`src/rtl/is2vid_genlock_pkg.sv`:
```
// is2vid_genlock_pkg: shared states, widths and request decode for the genlock adjuster
package is2vid_genlock_pkg;

    localparam int GA_H_WIDTH    = 14;
    localparam int GA_V_WIDTH    = 13;
    localparam int GA_LOCK_WIDTH = 4;

    typedef enum logic [1:0] {
        GA_IDLE,
        GA_LOAD,
        GA_STALL_LINES,
        GA_STALL_SAMPLES
    } ga_state_t;

    typedef enum logic [1:0] {
        GA_REQ_NONE,
        GA_REQ_LOCKED,
        GA_REQ_LINES,
        GA_REQ_SAMPLES
    } ga_req_t;

    // Genlocked wins over any correction; line corrections win over sample-only ones.
    function automatic ga_req_t ga_decode(input logic genlocked, input logic lines, input logic samples);
        return genlocked ? GA_REQ_LOCKED : lines ? GA_REQ_LINES : samples ? GA_REQ_SAMPLES : GA_REQ_NONE;
    endfunction

endpackage

```
`src/rtl/is2vid_genlock_adjust_if.sv`:
```
// is2vid_genlock_adjust_if: comparator requests in, frame-counter controls out
interface is2vid_genlock_adjust_if
    import is2vid_genlock_pkg::*;
#(
    parameter int H_WIDTH = GA_H_WIDTH,
    parameter int V_WIDTH = GA_V_WIDTH
);
    logic               enable;
    logic               sof_cvo;
    logic [H_WIDTH-1:0] h_total_minus_one;
    logic               sync_lines;
    logic               sync_samples;
    logic               remove_repeatn;
    logic               genlocked;
    logic [H_WIDTH-1:0] sync_compare_h_reset;
    logic [V_WIDTH-1:0] sync_compare_v_reset;
    logic               cnt_enable;
    logic               cnt_load;
    logic [H_WIDTH-1:0] cnt_h_reset;
    logic [V_WIDTH-1:0] cnt_v_reset;
    logic               adjusting;
    logic               genlock_locked;

    modport master (
        output enable, sof_cvo, h_total_minus_one, sync_lines, sync_samples, remove_repeatn,
               genlocked, sync_compare_h_reset, sync_compare_v_reset,
        input  cnt_enable, cnt_load, cnt_h_reset, cnt_v_reset, adjusting, genlock_locked
    );

    modport slave (
        input  enable, sof_cvo, h_total_minus_one, sync_lines, sync_samples, remove_repeatn,
               genlocked, sync_compare_h_reset, sync_compare_v_reset,
        output cnt_enable, cnt_load, cnt_h_reset, cnt_v_reset, adjusting, genlock_locked
    );

endinterface

```
`src/rtl/is2vid_stall_counter.sv`:
```
// is2vid_stall_counter: nested line/sample counters timing one repeat stall
module is2vid_stall_counter
    import is2vid_genlock_pkg::*;
#(
    parameter int H_WIDTH = GA_H_WIDTH,
    parameter int V_WIDTH = GA_V_WIDTH
) (
    input  logic               clk,
    input  logic               rst,
    input  logic               abort,
    input  logic               load,
    input  logic [V_WIDTH-1:0] lines,
    input  logic [H_WIDTH-1:0] samples,
    input  logic [H_WIDTH-1:0] htot,
    output logic               busy,
    output logic               lines_done,
    output logic               done
);
    ga_state_t          phase_q, phase_d;
    logic [V_WIDTH-1:0] l_q, l_d;
    logic [H_WIDTH-1:0] s_q, s_d, h_q, h_d, htot_q, htot_d;
    logic               wrap, last_line;

    assign wrap       = s_q == htot_q;
    assign last_line  = phase_q == GA_STALL_LINES && wrap && l_q == V_WIDTH'(1);
    assign lines_done = last_line && h_q != '0;
    assign done       = (last_line && h_q == '0) || (phase_q == GA_STALL_SAMPLES && s_q == H_WIDTH'(1));
    assign busy       = phase_q != GA_IDLE;

    // Line phase walks S over 0..htot per line; the trailing sample phase counts S down to 1.
    always_comb begin
        phase_d = phase_q;
        l_d     = l_q;
        s_d     = s_q;
        h_d     = h_q;
        htot_d  = htot_q;
        if (abort) begin
            phase_d = GA_IDLE;
        end else if (load) begin
            l_d     = lines;
            s_d     = lines != '0 ? '0 : samples;
            h_d     = samples;
            htot_d  = htot;
            phase_d = lines != '0 ? GA_STALL_LINES : samples != '0 ? GA_STALL_SAMPLES : GA_IDLE;
        end else if (phase_q == GA_STALL_LINES) begin
            s_d     = lines_done ? h_q : wrap ? '0 : s_q + 1'b1;
            l_d     = wrap ? l_q - 1'b1 : l_q;
            phase_d = lines_done ? GA_STALL_SAMPLES : done ? GA_IDLE : GA_STALL_LINES;
        end else if (phase_q == GA_STALL_SAMPLES) begin
            s_d     = s_q - 1'b1;
            phase_d = done ? GA_IDLE : GA_STALL_SAMPLES;
        end
    end

    // Counter state register.
    always_ff @(posedge clk or negedge rst) begin
        if (!rst) begin
            phase_q <= GA_IDLE;
            l_q     <= '0;
            s_q     <= '0;
            h_q     <= '0;
            htot_q  <= '0;
        end else begin
            phase_q <= phase_d;
            l_q     <= l_d;
            s_q     <= s_d;
            h_q     <= h_d;
            htot_q  <= htot_d;
        end
    end

endmodule

```
`src/rtl/is2vid_genlock_adjust.sv`:
```
// is2vid_genlock_adjust: turns comparator genlock requests into frame-counter load/stall controls
module is2vid_genlock_adjust
    import is2vid_genlock_pkg::*;
#(
    parameter int H_WIDTH     = GA_H_WIDTH,
    parameter int V_WIDTH     = GA_V_WIDTH,
    parameter int MAX_H_STEP  = 16,
    parameter int LOCK_FRAMES = 3
) (
    input logic                    clk,
    input logic                    rst,
    is2vid_genlock_adjust_if.slave bus
);
    localparam logic [H_WIDTH-1:0]       MAX_STEP = H_WIDTH'(MAX_H_STEP);
    localparam logic [GA_LOCK_WIDTH-1:0] LOCK_MAX = GA_LOCK_WIDTH'(LOCK_FRAMES);

    ga_state_t                state_q, state_d;
    ga_req_t                  req;
    logic                     sof_q, sof_int, is_corr;
    logic [GA_LOCK_WIDTH-1:0] lock_q, lock_d;
    logic [H_WIDTH-1:0]       h_rst_q, h_rst_d, step, load_h;
    logic [V_WIDTH-1:0]       v_rst_q, v_rst_d, load_v;
    logic                     stall_load, stall_busy, lines_done, stall_done;
    logic                     cnt_enable_q, cnt_load_q, adjusting_q, locked_q;

    assign sof_int = bus.sof_cvo & ~sof_q;
    assign req     = ga_decode(bus.genlocked, bus.sync_lines, bus.sync_samples);
    assign is_corr = req == GA_REQ_LINES || req == GA_REQ_SAMPLES;
    assign step    = bus.sync_compare_h_reset > MAX_STEP ? MAX_STEP : bus.sync_compare_h_reset;
    // A sample-only request is a line request with zero lines and a capped sample step.
    assign load_h  = req == GA_REQ_LINES ? bus.sync_compare_h_reset : step;
    assign load_v  = req == GA_REQ_LINES ? bus.sync_compare_v_reset : '0;

    is2vid_stall_counter #(.H_WIDTH(H_WIDTH), .V_WIDTH(V_WIDTH)) u_stall (
        .clk        (clk),
        .rst        (rst),
        .abort      (!bus.enable),
        .load       (stall_load),
        .lines      (load_v),
        .samples    (load_h),
        .htot       (bus.h_total_minus_one),
        .busy       (stall_busy),
        .lines_done (lines_done),
        .done       (stall_done)
    );

    // Snapshot and decode at start-of-frame in IDLE; follow the stall counter otherwise.
    always_comb begin
        state_d    = state_q;
        lock_d     = lock_q;
        h_rst_d    = h_rst_q;
        v_rst_d    = v_rst_q;
        stall_load = 1'b0;
        case (state_q)
            GA_IDLE: begin
                if (sof_int && bus.enable) begin
                    lock_d = req == GA_REQ_LOCKED ? (lock_q == LOCK_MAX ? lock_q : lock_q + 1'b1)
                           : is_corr ? '0 : lock_q;
                    if (is_corr && bus.remove_repeatn && (load_h != '0 || load_v != '0)) begin
                        state_d = GA_LOAD;
                        h_rst_d = load_h;
                        v_rst_d = load_v;
                    end else if (is_corr && !bus.remove_repeatn) begin
                        stall_load = 1'b1;
                        state_d    = load_v != '0 ? GA_STALL_LINES : load_h != '0 ? GA_STALL_SAMPLES : GA_IDLE;
                    end
                end
            end
            GA_LOAD:          state_d = GA_IDLE;
            GA_STALL_LINES:   state_d = (stall_done || !stall_busy) ? GA_IDLE : lines_done ? GA_STALL_SAMPLES : GA_STALL_LINES;
            GA_STALL_SAMPLES: state_d = (stall_done || !stall_busy) ? GA_IDLE : GA_STALL_SAMPLES;
            default:          state_d = GA_IDLE;
        endcase
        if (!bus.enable) begin
            state_d = GA_IDLE;
            lock_d  = '0;
        end
    end

    // State, snapshot and registered outputs derived from the next state.
    always_ff @(posedge clk or negedge rst) begin
        if (!rst) begin
            sof_q        <= 1'b0;
            state_q      <= GA_IDLE;
            lock_q       <= '0;
            h_rst_q      <= '0;
            v_rst_q      <= '0;
            cnt_enable_q <= 1'b1;
            cnt_load_q   <= 1'b0;
            adjusting_q  <= 1'b0;
            locked_q     <= 1'b0;
        end else begin
            sof_q        <= bus.sof_cvo;
            state_q      <= state_d;
            lock_q       <= lock_d;
            h_rst_q      <= h_rst_d;
            v_rst_q      <= v_rst_d;
            cnt_enable_q <= !(state_d == GA_STALL_LINES || state_d == GA_STALL_SAMPLES);
            cnt_load_q   <= state_d == GA_LOAD;
            adjusting_q  <= state_d != GA_IDLE;
            locked_q     <= lock_d == LOCK_MAX;
        end
    end

    assign bus.cnt_enable     = cnt_enable_q;
    assign bus.cnt_load       = cnt_load_q;
    assign bus.cnt_h_reset    = h_rst_q;
    assign bus.cnt_v_reset    = v_rst_q;
    assign bus.adjusting      = adjusting_q;
    assign bus.genlock_locked = locked_q;

endmodule

```
`src/flat_wrapper.sv`:
```
// flat-port wrapper written by rule: the top's interface ports become plain ports
module is2vid_genlock_adjust_flat import is2vid_genlock_pkg::*;
#(
    parameter int H_WIDTH     = GA_H_WIDTH,
    parameter int V_WIDTH     = GA_V_WIDTH,
    parameter int MAX_H_STEP  = 16,
    parameter int LOCK_FRAMES = 3
)
  (clk, rst, bus_enable, bus_sof_cvo, bus_h_total_minus_one, bus_sync_lines, bus_sync_samples, bus_remove_repeatn, bus_genlocked, bus_sync_compare_h_reset, bus_sync_compare_v_reset, bus_cnt_enable, bus_cnt_load, bus_cnt_h_reset, bus_cnt_v_reset, bus_adjusting, bus_genlock_locked);
  is2vid_genlock_adjust_if #(.H_WIDTH(H_WIDTH), .V_WIDTH(V_WIDTH)) bus_i ();
  input logic clk;
  input logic rst;
  input wire logic [$bits(bus_i.enable)-1:0] bus_enable;
  input wire logic [$bits(bus_i.sof_cvo)-1:0] bus_sof_cvo;
  input wire logic [$bits(bus_i.h_total_minus_one)-1:0] bus_h_total_minus_one;
  input wire logic [$bits(bus_i.sync_lines)-1:0] bus_sync_lines;
  input wire logic [$bits(bus_i.sync_samples)-1:0] bus_sync_samples;
  input wire logic [$bits(bus_i.remove_repeatn)-1:0] bus_remove_repeatn;
  input wire logic [$bits(bus_i.genlocked)-1:0] bus_genlocked;
  input wire logic [$bits(bus_i.sync_compare_h_reset)-1:0] bus_sync_compare_h_reset;
  input wire logic [$bits(bus_i.sync_compare_v_reset)-1:0] bus_sync_compare_v_reset;
  output wire logic [$bits(bus_i.cnt_enable)-1:0] bus_cnt_enable;
  output wire logic [$bits(bus_i.cnt_load)-1:0] bus_cnt_load;
  output wire logic [$bits(bus_i.cnt_h_reset)-1:0] bus_cnt_h_reset;
  output wire logic [$bits(bus_i.cnt_v_reset)-1:0] bus_cnt_v_reset;
  output wire logic [$bits(bus_i.adjusting)-1:0] bus_adjusting;
  output wire logic [$bits(bus_i.genlock_locked)-1:0] bus_genlock_locked;
  assign bus_i.enable = bus_enable;
  assign bus_i.sof_cvo = bus_sof_cvo;
  assign bus_i.h_total_minus_one = bus_h_total_minus_one;
  assign bus_i.sync_lines = bus_sync_lines;
  assign bus_i.sync_samples = bus_sync_samples;
  assign bus_i.remove_repeatn = bus_remove_repeatn;
  assign bus_i.genlocked = bus_genlocked;
  assign bus_i.sync_compare_h_reset = bus_sync_compare_h_reset;
  assign bus_i.sync_compare_v_reset = bus_sync_compare_v_reset;
  assign bus_cnt_enable = bus_i.cnt_enable;
  assign bus_cnt_load = bus_i.cnt_load;
  assign bus_cnt_h_reset = bus_i.cnt_h_reset;
  assign bus_cnt_v_reset = bus_i.cnt_v_reset;
  assign bus_adjusting = bus_i.adjusting;
  assign bus_genlock_locked = bus_i.genlock_locked;
  is2vid_genlock_adjust #(.H_WIDTH(H_WIDTH), .V_WIDTH(V_WIDTH), .MAX_H_STEP(MAX_H_STEP), .LOCK_FRAMES(LOCK_FRAMES)) u_core (.clk(clk), .rst(rst), .bus(bus_i));
endmodule
```
`config.mk`:
```
export PLATFORM = ihp-sg13g2
export DESIGN_NAME = is2vid_genlock_adjust_flat
export DESIGN_NICKNAME = d
export VERILOG_FILES = /design/src/rtl/is2vid_genlock_pkg.sv /design/src/rtl/is2vid_genlock_adjust_if.sv /design/src/rtl/is2vid_stall_counter.sv /design/src/rtl/is2vid_genlock_adjust.sv /design/src/flat_wrapper.sv
export SDC_FILE = /design/constraint.sdc
export NUM_CORES = 1
export LEC_CHECK = 0
export BUFFER_PORTS_ARGS = -buffer_cell sg13g2_buf_4
export CELL_PAD_IN_SITES_DETAIL_PLACEMENT = 1
export CELL_PAD_IN_SITES_GLOBAL_PLACEMENT = 1
export CORE_MARGIN = 20
export CORE_UTILIZATION = 50
export CTS_BUF_LIST = sg13g2_buf_16
export CTS_CLUSTER_SIZE = 7
export DETAILED_ROUTE_END_ITERATION = 6
export PLACE_DENSITY = 0.92
export SLEW_MARGIN = 5
export SYNTH_ARGS = -nofsm -noshare
export SYNTH_HDL_FRONTEND = slang
export SYNTH_SLANG_ARGS = --single-unit
```
`constraint.sdc`:
```
create_clock -name clk -period 3.44 [get_ports clk]
set_clock_uncertainty 0.1 [all_clocks]
set_input_delay 0.172 -clock clk [delete_from_list [all_inputs] [get_ports clk]]
set_output_delay 0.172 -clock clk [all_outputs]
set_load 0.01 [all_outputs]
```
# After elaboration in Yosys (flattened, before gate mapping)
# Index checks and enable logic that the tools add are counted.
[classes] n_addsub=4 magnitude_cmp=1 eq_ne=17 muxes=42 n_bitwise=2 n_reduce_logical=31
[ops] op="14-bit two-way mux" count=8
[ops] op="13-bit two-way mux" count=4
[ops] op="2-bit two-way mux" count=18
[ops] op="14-bit nonzero test" count=2
[ops] op="4-bit two-way mux" count=6
[ops] op="2-bit == test (second input constant)" count=8
[ops] op="14-bit by 1-bit adder with 14-bit output (second input constant)" count=1
[ops] op="14-bit by 1-bit == test with 1-bit output (second input constant)" count=1
[ops] op="14-bit == test" count=1
[ops] op="14-bit by 5-bit > comparator with 1-bit output (second input constant)" count=1
[ops] op="14-bit logical NOT" count=1
[ops] op="14-bit by 1-bit subtractor with 14-bit output (second input constant)" count=1
[ops] op="13-bit by 1-bit == test with 1-bit output (second input constant)" count=1
[ops] op="13-bit nonzero test" count=1
[ops] op="13-bit by 1-bit subtractor with 13-bit output (second input constant)" count=1
[ops] op="1-bit logical AND" count=9
[ops] op="4-bit by 2-bit == test with 1-bit output (second input constant)" count=2
[ops] op="2-bit one-hot mux with 4 select lines" count=1
[ops] op="2-bit nonzero test" count=4
[ops] op="2-bit by 1-bit == test with 1-bit output (second input constant)" count=3
[ops] op="3-bit AND reduction" count=2
[ops] op="1-bit logical OR" count=5
[ops] op="1-bit two-way mux" count=5
[ops] op="4-bit by 1-bit adder with 4-bit output (second input constant)" count=1
[ops] op="other kinds (7)" count=10
[word_totals] regBits=95 out_inout_bits=31

# Depth between registers and ports, before layout
# Gate-level depths: netlist of run 1.
[logic_depth] ltp_word=16 ltp_mapped=10

# Modules after synthesis
# A second synthesis of run 1 with hierarchy kept.
[unflattened] cells_unflattened=599 hier_area_um2=10348.7
[by_module_without_submodules] mod="is2vid_stall_counter" n_inst=1 cells_per_inst=435 area_per_inst_um2=7026.6
[by_module_without_submodules] mod="is2vid_genlock_adjust" n_inst=1 cells_per_inst=164 area_per_inst_um2=3322.1

# Worst setup path after synthesis of run 1
# No wires, ideal clock.
[synth_timing] kind="reg2reg" start="register u_core.u_stall.s_q[2]" end="register u_core.u_stall.s_q[3]" setup_time_ns=0.124 arrival_time_ns=1.315 setup_slack_ns=1.901 stages_incl_launch_ff=9 cell_sequence="dfrbpq_1 -> buf_16 -> xnor2_1 -> nand4_1 -> nor4_2 -> buf_8 -> nand2b_1 -> a21oi_1 -> or4_1"
[synth_between] elab_chain_cells=7
[synth_rtl] element="start: declaration" line_no="is2vid_stall_counter.sv:21" source="logic [H_WIDTH-1:0] s_q, s_d, h_q, h_d, htot_q, htot_d;"
[synth_rtl] element="start signal: assignment" line_no="is2vid_stall_counter.sv:60" source="s_q <= '0;"
[synth_rtl] element="start signal: assignment" line_no="is2vid_stall_counter.sv:66" source="s_q <= s_d;"
[synth_rtl] element="branches (longest 5 deep; another with 14-bit by 1-bit adder with 14-bit output)"
[synth_rtl] element="14-bit two-way mux *" line_no="is2vid_stall_counter.sv:45" source="end else if (phase_q == GA_STALL_LINES) begin"
[synth_rtl] element="14-bit two-way mux *" line_no="is2vid_stall_counter.sv:39" source="end else if (load) begin"
# Every way passes the cells marked *. The select of a mux whose other input is x is not followed.
# A chain may end at the register's enable or synchronous reset.

# Worst setup path in the final report of run 1
[layout_timing] start="input bus_sof_cvo" end="register u_core.u_stall.htot_q[6]"
[layout_between] elab_chain_cells=5
[layout_rtl] element="start: declaration" line_no="flat_wrapper.sv:14" source="input wire logic [$bits(bus_i.sof_cvo)-1:0] bus_sof_cvo;"
[layout_rtl] element="1-bit bitwise AND" line_no="is2vid_genlock_adjust.sv:26" source="assign sof_int = bus.sof_cvo & ~sof_q;"
[layout_rtl] element="1-bit logical AND" line_no="is2vid_genlock_adjust.sv:56" source="if (sof_int && bus.enable) begin"
[layout_rtl] element="1-bit two-way mux" line_no="is2vid_genlock_adjust.sv:56"
[layout_rtl] element="1-bit two-way mux" line_no="is2vid_genlock_adjust.sv:54" source="case (state_q)"
[layout_rtl] element="2-bit AND reduction (no line)"
[layout_rtl] element="end signal: assignment" line_no="is2vid_stall_counter.sv:68" source="htot_q <= htot_d;"
[layout_rtl] element="end: declaration" line_no="is2vid_stall_counter.sv:21"
# Every way passes these cells.

==> results.yml, run 1 <==
outcome:
  outcome: "finished with violations"
  violations: "fanout limit"
grt:
  overflow: 0
  grt_pass1_vias: 5392
  grt_usage_pct: 10.4
  grt_max_degree: 17
  grt_pass1_wl_um: 39400
  antenna_found_initial: 0
clocking:
  cts_setup_buffers: 0
  clkTransAtPathRegs_ps: 30
  ctsResizeCount: 0
  clock_latency_ps: 220
  root_buffer: "buf_16"
  ctsHtreeMaxLevel: 4
  cts_sinks: 95
  cts_tree: "done"
  ctsLongestPathBuffers: 2
  cts_made_buffers: 17
  hold_buffers: 1
setup_path:
  crit_slowest_cell: "dlygate4sd3_1"
  worst-setup-path-type: "input port to flop"
  cp_data_required_time_ps: 3440
  worstSetupStartpoint: "bus_sof_cvo"
  slowest_delay_ps: 350
  cp_common_cell: "buf_1"
  cp_data_arrival_time_ps: 2190
  path_cells: "dlygate4sd3_1 > buf_4 > nand2b_1 > nor4_2 > and2_1 > buf_1 > buf_1 > buf_1 > mux2_1"
  cp-end-kind: "flop"
  start_kind: "input port"
  r2r-start: "u_core.u_stall.phase_q[1]"
  crit_path_max_fanout: 8
drt:
  drc: 0
  metal3_wirelength_um: 10300
  drtAntennaViolNets: 0
  num_vias: 5389
  wl_metal2_um: 14100
  drtIter0Drc: 395
  routed_wl_um: 25900
  viasPerCell: 7.18
  route.metal4.wl_um: 1420
  wl_per_cell_um: 34.4
  dr.pass1.iters: 5
floorplan:
  io_pins: 80
  start_util_pct: 51.1
  rows: 37
  fp.coreArea_sq_um: 19900
  die_h_um: 183
  dieArea_sq_um: 33400
  die_w_um: 183
  tap_cells: 0
flow_run:
  max_cap_violations: 0
sta:
  hold_ws_ps: 44.1
  fin_crit_sh_pct: 63.8
  slew_violations: 0
  clock.fmax_mhz: 456
  worst_slew_pin_slew_ps: 580
  drv_fanout: 1
  rsz0062_at_grt: "false"
  hold_violations: 0
  finalSetupTns_ps: 0
  fin_crit_ps: 2190
  slew_headroom_pct: 76.9
  finalSetupViolations: 0
yosys:
  synthesis.nets: 691
  yosysWarningCount: 1
  yosysSeqAreaShare_pct: 45.7
  syn_area_per_cell_sq_um: 15.9
  syn_area_sq_um: 10200
  synth_top_flop_cell: "dfrbpq_1"
  ys_types: 34
  ys_ff_latch: 95
  syn_inst: 642
place:
  post-dp-hpwl_um: 20500
  place.gp.congestion: 0.523
  port_buffers: 79
power:
  cellPowerDensity_nw_per_um2: 297
  power_leakage_nw: 500
  ir_drop_mv: 4.54
finish:
  drive_gt1_share_pct: 13.7
  final_nets: 801
  antenna_cells: 0
  syn_to_final_growth_pct: 16.9
worst_hold_path:
  min_path_type: "input port to flop"
  hold_start: "bus_sync_compare_v_reset[2]"
placed cells by master (no fill, tap or decap):
master          n
or2_1           1
and4_1          7
xnor2_1        28
o21ai_1        76
buf_4          79
nor2_2          1
a22oi_1        27
nand2b_1       18
nor2_1         29
nor3_2          2
mux2_1         19
nand4_1        18
nand2_2         1
xor2_1          4
dfrbpq_1       95
or3_1           2
nor4_1         19
nand3b_1        3
a21o_1          9
or4_1           2
nor3_1         22
dlygate4sd3_1   1
nor2b_1         9
buf_1          62
and3_1          6
and2_1         13
inv_1          24
nand2_1        97
a21oi_1        20
buf_16         17
nor4_2          3
a221oi_1        6
nand3_1        31
area by class of cell:
class | instances | area (sq um)
Fill cell | 1312 | 8030
Multi-Input combinational cell | 473 | 4740
Sequential cell | 95 | 4650
Timing Repair Buffer | 142 | 1610
Clock buffer | 17 | 771
Inverter | 23 | 125
Clock inverter | 1 | 5.44
through the flow:
stage                     std cells  total power, mW  worst slack, ps  utilization (%)  area (sq um)
after floorplan                 642             2.32             1900                -         10200
after global placement          732             2.44             1430             55.7         11100
after detailed placement        732             2.48             1310             55.7         11100
after CTS                       751             3.54             1300             59.7         11900
after global routing            751             3.65             1090             59.7         11900
final                           751             3.53             1250             59.7         11900
final timing paths:
check / endpoint / slack [ps] / cells past startpoint
max in group asynchronous: u_core.bus.cnt_h_reset[2] / 2380 / 4
min in group asynchronous: u_core.bus.adjusting / 60 / 1
worst min-delay path: u_core.bus.cnt_v_reset[2] / 40 / 3
worst min register to register: u_core.bus.cnt_v_reset[5] / 180 / 2
worst max register to register: u_core.u_stall.l_q[3] / 1250 / 7
worst max-delay path: u_core.u_stall.htot_q[6] / 1250 / 9
synth_stat cells (7+ instances only):
library cell  count  area, sq um
mux2_1           19          345
nor2_1           29          210
nand3_1          31          281
buf_2            22          200
a21oi_1          20          181
dfrbpq_1         95         4650
nand2_1          97          704
a21o_1            9          114
nand4_1          18          196
nor2b_1           9         81.6
buf_1            14          102
and2_1           13          118
inv_1            23          125
a22oi_1          27          293
xnor2_1          28          406
buf_8            10          236
and4_1            7          102
nor3_1           22          200
nand2b_1         18          163
o21ai_1          76          689
nor4_1           19          207
flip-flops by register name, indices dropped and copies added, names as in the netlist, 2 cells and up:
register                flops
u_core.bus.cnt_h_reset     14
u_core.bus.cnt_v_reset     13
u_core.lock_q               4
u_core.state_q              2
u_core.u_stall.h_q         14
u_core.u_stall.htot_q      14
u_core.u_stall.l_q         13
u_core.u_stall.phase_q      2
u_core.u_stall.s_q         14
power by group:
group / switching [mW] / internal (mW) / total (mW)
clock network: 0.335 / 0.713 / 1.05
registers: 0.121 / 1.74 / 1.86
logic: 0.342 / 0.282 / 0.625
logic make-up after synthesis:
logic type	after synthesis	synth area share, %
AOI/OAI and AO/OA	138	13.4
xor gates and xnor gates	32	4.56
buffers and inverters	74	7.82
DFF	95	45.7
muxes	19	3.38
and+or+nand+nor	284	25.1
critical path, delay by kind of cell:
| kind | cells | cell delay, ps |
|---|---|---|
| buf+inv | 5 | 1170 |
| mux | 1 | 220 |
| simple gates | 3 | 630 |
metal layers:
metal | share of wire, % | GRT usage (%)
Metal3 | 40 | 14.5
Metal5 | 0.085 | 0
Metal2 | 55 | 28.2
Metal4 | 5.5 | 0.540
Power figures use the tool's default switching activity.
==> inputs of run 2 (changes only) <==
--- a/config.mk
+++ b/config.mk
@@ -9,11 +9,11 @@
 export CELL_PAD_IN_SITES_DETAIL_PLACEMENT = 1
 export CELL_PAD_IN_SITES_GLOBAL_PLACEMENT = 1
 export CORE_MARGIN = 20
-export CORE_UTILIZATION = 50
+export CORE_UTILIZATION = 42
 export CTS_BUF_LIST = sg13g2_buf_16
 export CTS_CLUSTER_SIZE = 7
 export DETAILED_ROUTE_END_ITERATION = 6
-export PLACE_DENSITY = 0.92
+export PLACE_DENSITY = 0.82
 export SLEW_MARGIN = 5
 export SYNTH_ARGS = -nofsm -noshare
 export SYNTH_HDL_FRONTEND = slang
==> constraint.sdc (replaced) <==
create_clock -name clk -period 2 [get_ports clk]
set_clock_uncertainty 0.1 [all_clocks]
set_input_delay 0.1 -clock clk [delete_from_list [all_inputs] [get_ports clk]]
set_output_delay 0.1 -clock clk [all_outputs]
set_load 0.01 [all_outputs]
==> results.yml, run 2 (synthesized netlist as in run 1, its figures left out) <==
outcome:
  outcome: "finished with violations"
  violations: "fanout limit"
drt:
  wl_per_cell_um: 32.6
  num_vias: 5445
  dr.pass1.iters: 5
  route.metal4.wl_um: 934
  viasPerCell: 6.73
  drtIter0Drc: 306
  wl_metal2_um: 14800
  drc: 0
  metal3_wirelength_um: 10700
  drtAntennaViolNets: 0
  routed_wl_um: 26400
finish:
  register_area_sq_um: 4650
  layout_common_cells: "nand2_1 (97), dfrbpq_1 (95), buf_4 (79)"
  final_nets: 859
  syn_to_final_growth_pct: 24.8
  fill_cells: 1545
  multi_input_area_sq_um: 4750
  antenna_cells: 0
  final_common_cell: "nand2_1"
  fin_util_pct: 54.1
  drive_gt1_share_pct: 14.6
sta:
  slew_violations: 0
  rsz0062_at_grt: "false"
  worst_slew_pin_slew_ps: 378
  clock.fmax_mhz: 544
  fin_crit_sh_pct: 92.0
  finalSetupTns_ps: 0
  timing.final.ws_setup_ps: 160
  drv_fanout: 1
  slew_headroom_pct: 84.9
  fin_crit_ps: 1840
  finalSetupViolations: 0
  hold_violations: 0
setup_path:
  cp_data_arrival_time_ps: 1790
  cp-end-kind: "flop"
  path_cells: "xnor2_1 > nand4_1 > nor4_2 > buf_2 > mux2_1 > o21ai_1"
  crit_slowest_cell: "nor4_2"
  crit_path_max_fanout: 8
  r2r-start: "u_core.u_stall.s_q[7]"
  slowest_delay_ps: 390
  timing.rr.end: "u_core.u_stall.s_q[4]"
  path_buf_inv: 1
  crit_family: "simple AND/OR/NAND/NOR gates"
  worst-setup-path-type: "flop to flop"
  r2r_slack_ps: 160
  cp_data_required_time_ps: 1950
  start_kind: "flop"
  reg2reg_depth: 6
grt:
  grt_usage_pct: 9.25
  grt_max_degree: 17
  grt_pass1_wl_um: 40900
  overflow: 0
  antenna_found_initial: 0
  grt_pass1_vias: 5773
floorplan:
  start_util_pct: 43.3
  die_h_um: 196
  fp.coreArea_sq_um: 23500
  io_pins: 80
  rows: 40
  dieArea_sq_um: 38300
  tap_cells: 0
  die_w_um: 196
power:
  ir_drop_mv: 11.3
  cellPowerDensity_nw_per_um2: 482
  power_leakage_nw: 690
  total_power_mw: 6.13
worst_hold_path:
  hold_path_depth: 3
  hold_start: "bus_sync_compare_v_reset[8]"
  hold_end: "u_core.bus.cnt_v_reset[8]"
  min_path_type: "input port to flop"
clocking:
  clock_latency_ps: 220
  ctsHtreeMaxLevel: 4
  root_buffer: "buf_16"
  ctsLongestPathBuffers: 2
  cts_sinks: 95
  cts_made_buffers: 17
  clkTransAtPathRegs_ps: 30
  cts_tree: "done"
flow_run:
  max_cap_violations: 0
place:
  post-dp-hpwl_um: 20700
  port_buffers: 79
  pre_cts_ws_ps: 207
  place.gp.congestion: 0.547
## run 2: cell count changes in the layout (fill, tap and decap cells not counted), sizes merged
cell	previous run	this run
dlygate4sd3	1	38
buf	158	179
## run 2: worst max-delay path by stage
| stage | startpoint | end | depth (start not counted) |
|---|---|---|---|
| floorplan | u_core.u_stall.s_q[2] | u_core.u_stall.s_q[3] | 8 |
| global placement | u_core.u_stall.s_q[9] | u_core.u_stall.s_q[4] | 6 |
| detailed placement | u_core.u_stall.s_q[9] | u_core.u_stall.s_q[4] | 6 |
| CTS | bus_sync_compare_v_reset[11] | u_core.bus.cnt_v_reset[5] | 11 |
| global route | u_core.u_stall.s_q[7] | u_core.u_stall.s_q[7] | 7 |
| finish | u_core.u_stall.s_q[7] | u_core.u_stall.s_q[4] | 6 |
## run 2: cell type report
class,instances,share of cell area (%)
Inverter,23,0.985
Multi-Input combinational cell,473,37.4
Clock inverter,1,0.0428
Timing Repair Buffer,200,18.9
Sequential cell,95,36.6
Clock buffer,17,6.07
## run 2: what timing repair did
item                                    4_1_cts  5_1_grt
hold buffers                                 38        0
endpoints found under the hold margin        52        0
resized for setup                             0        2
endpoints found under the setup margin        0        6
setup buffers                                 0        1
## run 2: worst min-delay path: stages
cell     delay (ps)
buf_4            60
nand2_1          60
o21ai_1          70
## run 2: per-layer routing
layer	part of all wire [%]	track usage (%)	vias to the layer above
Metal1	-	-	2671
Metal2	56	24.7	2610
Metal3	40	13.4	162
Metal4	3.5	0.242	2
Metal5	0.087	0	-
## run 2: power by group
part / internal [mW] / switching (mW)
registers: 2.99 / 0.212
clock network: 1.23 / 0.565
logic: 0.533 / 0.600
## run 2: per-stage QoR
| step | hold slack, ps | std cells | cell area (sq um) |
|---|---|---|---|
| after global placement | 99.1 | 752 | 11300 |
| after CTS | 16.2 | 808 | 12700 |
| after floorplan | 32.2 | 642 | 10200 |
| after global routing | 19.0 | 809 | 12700 |
| final | 27.1 | 809 | 12700 |
| after detailed placement | 101 | 752 | 11300 |
==> inputs of run 3 (changes only) <==
--- a/config.mk
+++ b/config.mk
@@ -9,11 +9,11 @@
 export CELL_PAD_IN_SITES_DETAIL_PLACEMENT = 1
 export CELL_PAD_IN_SITES_GLOBAL_PLACEMENT = 1
 export CORE_MARGIN = 20
-export CORE_UTILIZATION = 42
+export CORE_UTILIZATION = 47
 export CTS_BUF_LIST = sg13g2_buf_16
 export CTS_CLUSTER_SIZE = 7
 export DETAILED_ROUTE_END_ITERATION = 6
-export PLACE_DENSITY = 0.82
+export PLACE_DENSITY = 0.87
 export SLEW_MARGIN = 5
 export SYNTH_ARGS = -nofsm -noshare
 export SYNTH_HDL_FRONTEND = slang
==> constraint.sdc (replaced) <==
create_clock -name clk -period 2.1 [get_ports clk]
set_clock_uncertainty 0.1 [all_clocks]
set_input_delay 0.105 -clock clk [delete_from_list [all_inputs] [get_ports clk]]
set_output_delay 0.105 -clock clk [all_outputs]
set_load 0.01 [all_outputs]
==> results.yml, run 3 (synthesized netlist as in run 1, its figures left out) <==
power:
  ir_drop_mv: 8.97
  power_leakage_nw: 543
  switchingPower_mw: 1.37
  power_frac_clock_pct: 29.7
  switching_share_pct: 23.3
  combPwrFrac_pct: 18.5
  pwr-share-seq_pct: 51.8
  internal_power_mw: 4.52
  cellPowerDensity_nw_per_um2: 469
sta:
  clock.fmax_mhz: 486
  slew_violations: 0
  worst_slew_pin_slew_ps: 505
  slew_headroom_pct: 79.8
  finalSetupViolations: 0
  timing.final.ws_setup_ps: 41.0
  fin_crit_ps: 2060
  hold_violations: 0
  fin_crit_sh_pct: 98.0
  finalSetupTns_ps: 0
  rsz0062_at_grt: "false"
  drv_fanout: 1
  hold_ws_ps: 2.95
outcome:
  outcome: "finished with violations"
  violations: "fanout limit"
grt:
  grt_pass1_wl_um: 42200
  grt_usage_pct: 10.4
  grt_max_degree: 17
  antenna_found_initial: 0
  grt_pass1_vias: 5683
  overflow: 0
clocking:
  root_buffer: "buf_16"
  cts_tree: "done"
  cts_sinks: 95
  hold_buffers: 34
  ctsLongestPathBuffers: 2
  clkTransAtPathRegs_ps: 30
  clock_latency_ps: 220
  ctsResizeCount: 0
  cts_setup_buffers: 0
  cts_made_buffers: 17
  ctsHtreeMaxLevel: 4
floorplan:
  die_w_um: 187
  die_h_um: 187
  dieArea_sq_um: 35000
  io_pins: 80
  tap_cells: 0
  rows: 38
  fp.coreArea_sq_um: 21100
  start_util_pct: 48.3
drt:
  wl_per_cell_um: 34.2
  routed_wl_um: 27300
  num_vias: 5568
  dr.pass1.iters: 5
  drtAntennaViolNets: 0
  drtIter0Drc: 322
  drc: 0
  viasPerCell: 6.97
setup_path:
  crit_path_max_fanout: 6
  cp_data_arrival_time_ps: 2040
  start_kind: "input port"
  cp_common_cell: "buf_1"
  crit_slowest_cell: "dlygate4sd3_1"
  worstSetupStartpoint: "bus_sync_compare_v_reset[5]"
  worst-setup-path-type: "input port to flop"
  path_cells: "dlygate4sd3_1 > buf_4 > nor4_1 > nand4_1 > and2_1 > o21ai_1 > buf_1 > buf_1 > buf_1 > o21ai_1"
  r2r-start: "u_core.u_stall.s_q[1]"
  r2r_slack_ps: 250
  slowest_delay_ps: 370
  cp-end-kind: "flop"
  cp_data_required_time_ps: 2080
place:
  dp.cells: 746
  post-dp-hpwl_um: 20800
  pre_cts_ws_ps: 304
  place.gp.congestion: 0.535
  port_buffers: 79
worst_hold_path:
  min_path_type: "input port to flop"
  hold_start: "bus_sync_compare_v_reset[10]"
finish:
  final_nets: 849
  syn_to_final_growth_pct: 23.4
  fin_cells: 799
  layout_common_cells: "nand2_1 (97), dfrbpq_1 (95), buf_4 (79)"
  final_common_cell: "nand2_1"
  antenna_cells: 0
  drive_gt1_share_pct: 13.6
flow_run:
  max_cap_violations: 0
==> run 3: metal layers <==
layer	vias to the layer above	wire length (um)	global-route usage, %
Metal1	2637	-	-
Metal2	2706	15300	28.9
Metal4	6	1420	0.506
Metal3	219	10600	14.2
Metal5	-	46	0
==> run 3: metrics by stage <==
stage / instance area, sq um / util [%] / power [mW]
after floorplan: 10200 / - / 3.80
after global placement: 11200 / 53.2 / 4.01
after detailed placement: 11200 / 53.2 / 4.08
after CTS: 12600 / 59.5 / 5.87
after global routing: 12600 / 59.6 / 6.09
final: 12600 / 59.6 / 5.89
==> run 3: path summary, 6_finish.rpt <==
kind / to / cells after the start
worst min register to register: u_core.bus.cnt_v_reset[5] / 2
worst max register to register: u_core.u_stall.s_q[12] / 7
max in group asynchronous: u_core.u_stall.h_q[3] / 5
worst max-delay path: u_core.bus.cnt_v_reset[9] / 10
worst min-delay path: u_core.bus.cnt_v_reset[10] / 3
min in group asynchronous: u_core.bus.genlock_locked / 2
==> run 3: power by group through the flow <==
stage	combinational [mW]	sequential (mW)	clock, mW
6_report	1.09	3.05	1.75
3_3_place_gp	0.963	3.05	0
4_1_cts	1.07	3.05	1.75
2_1_floorplan	0.818	2.98	0
5_1_grt	1.19	3.08	1.82
3_5_place_dp	1.02	3.06	0
==> run 3: final cells by class <==
cell class | instances | area [sq um]
Sequential cell | 95 | 4650
Clock buffer | 17 | 771
Inverter | 23 | 125
Fill cell | 1368 | 8530
Timing Repair Buffer | 190 | 2280
Multi-Input combinational cell | 473 | 4740
Clock inverter | 1 | 5.44
==> run 3: critical path, delay by kind of cell <==
kind	cells	cell delay, ps
simple gates	3	770
compound gates	2	240
buf+inv	5	920
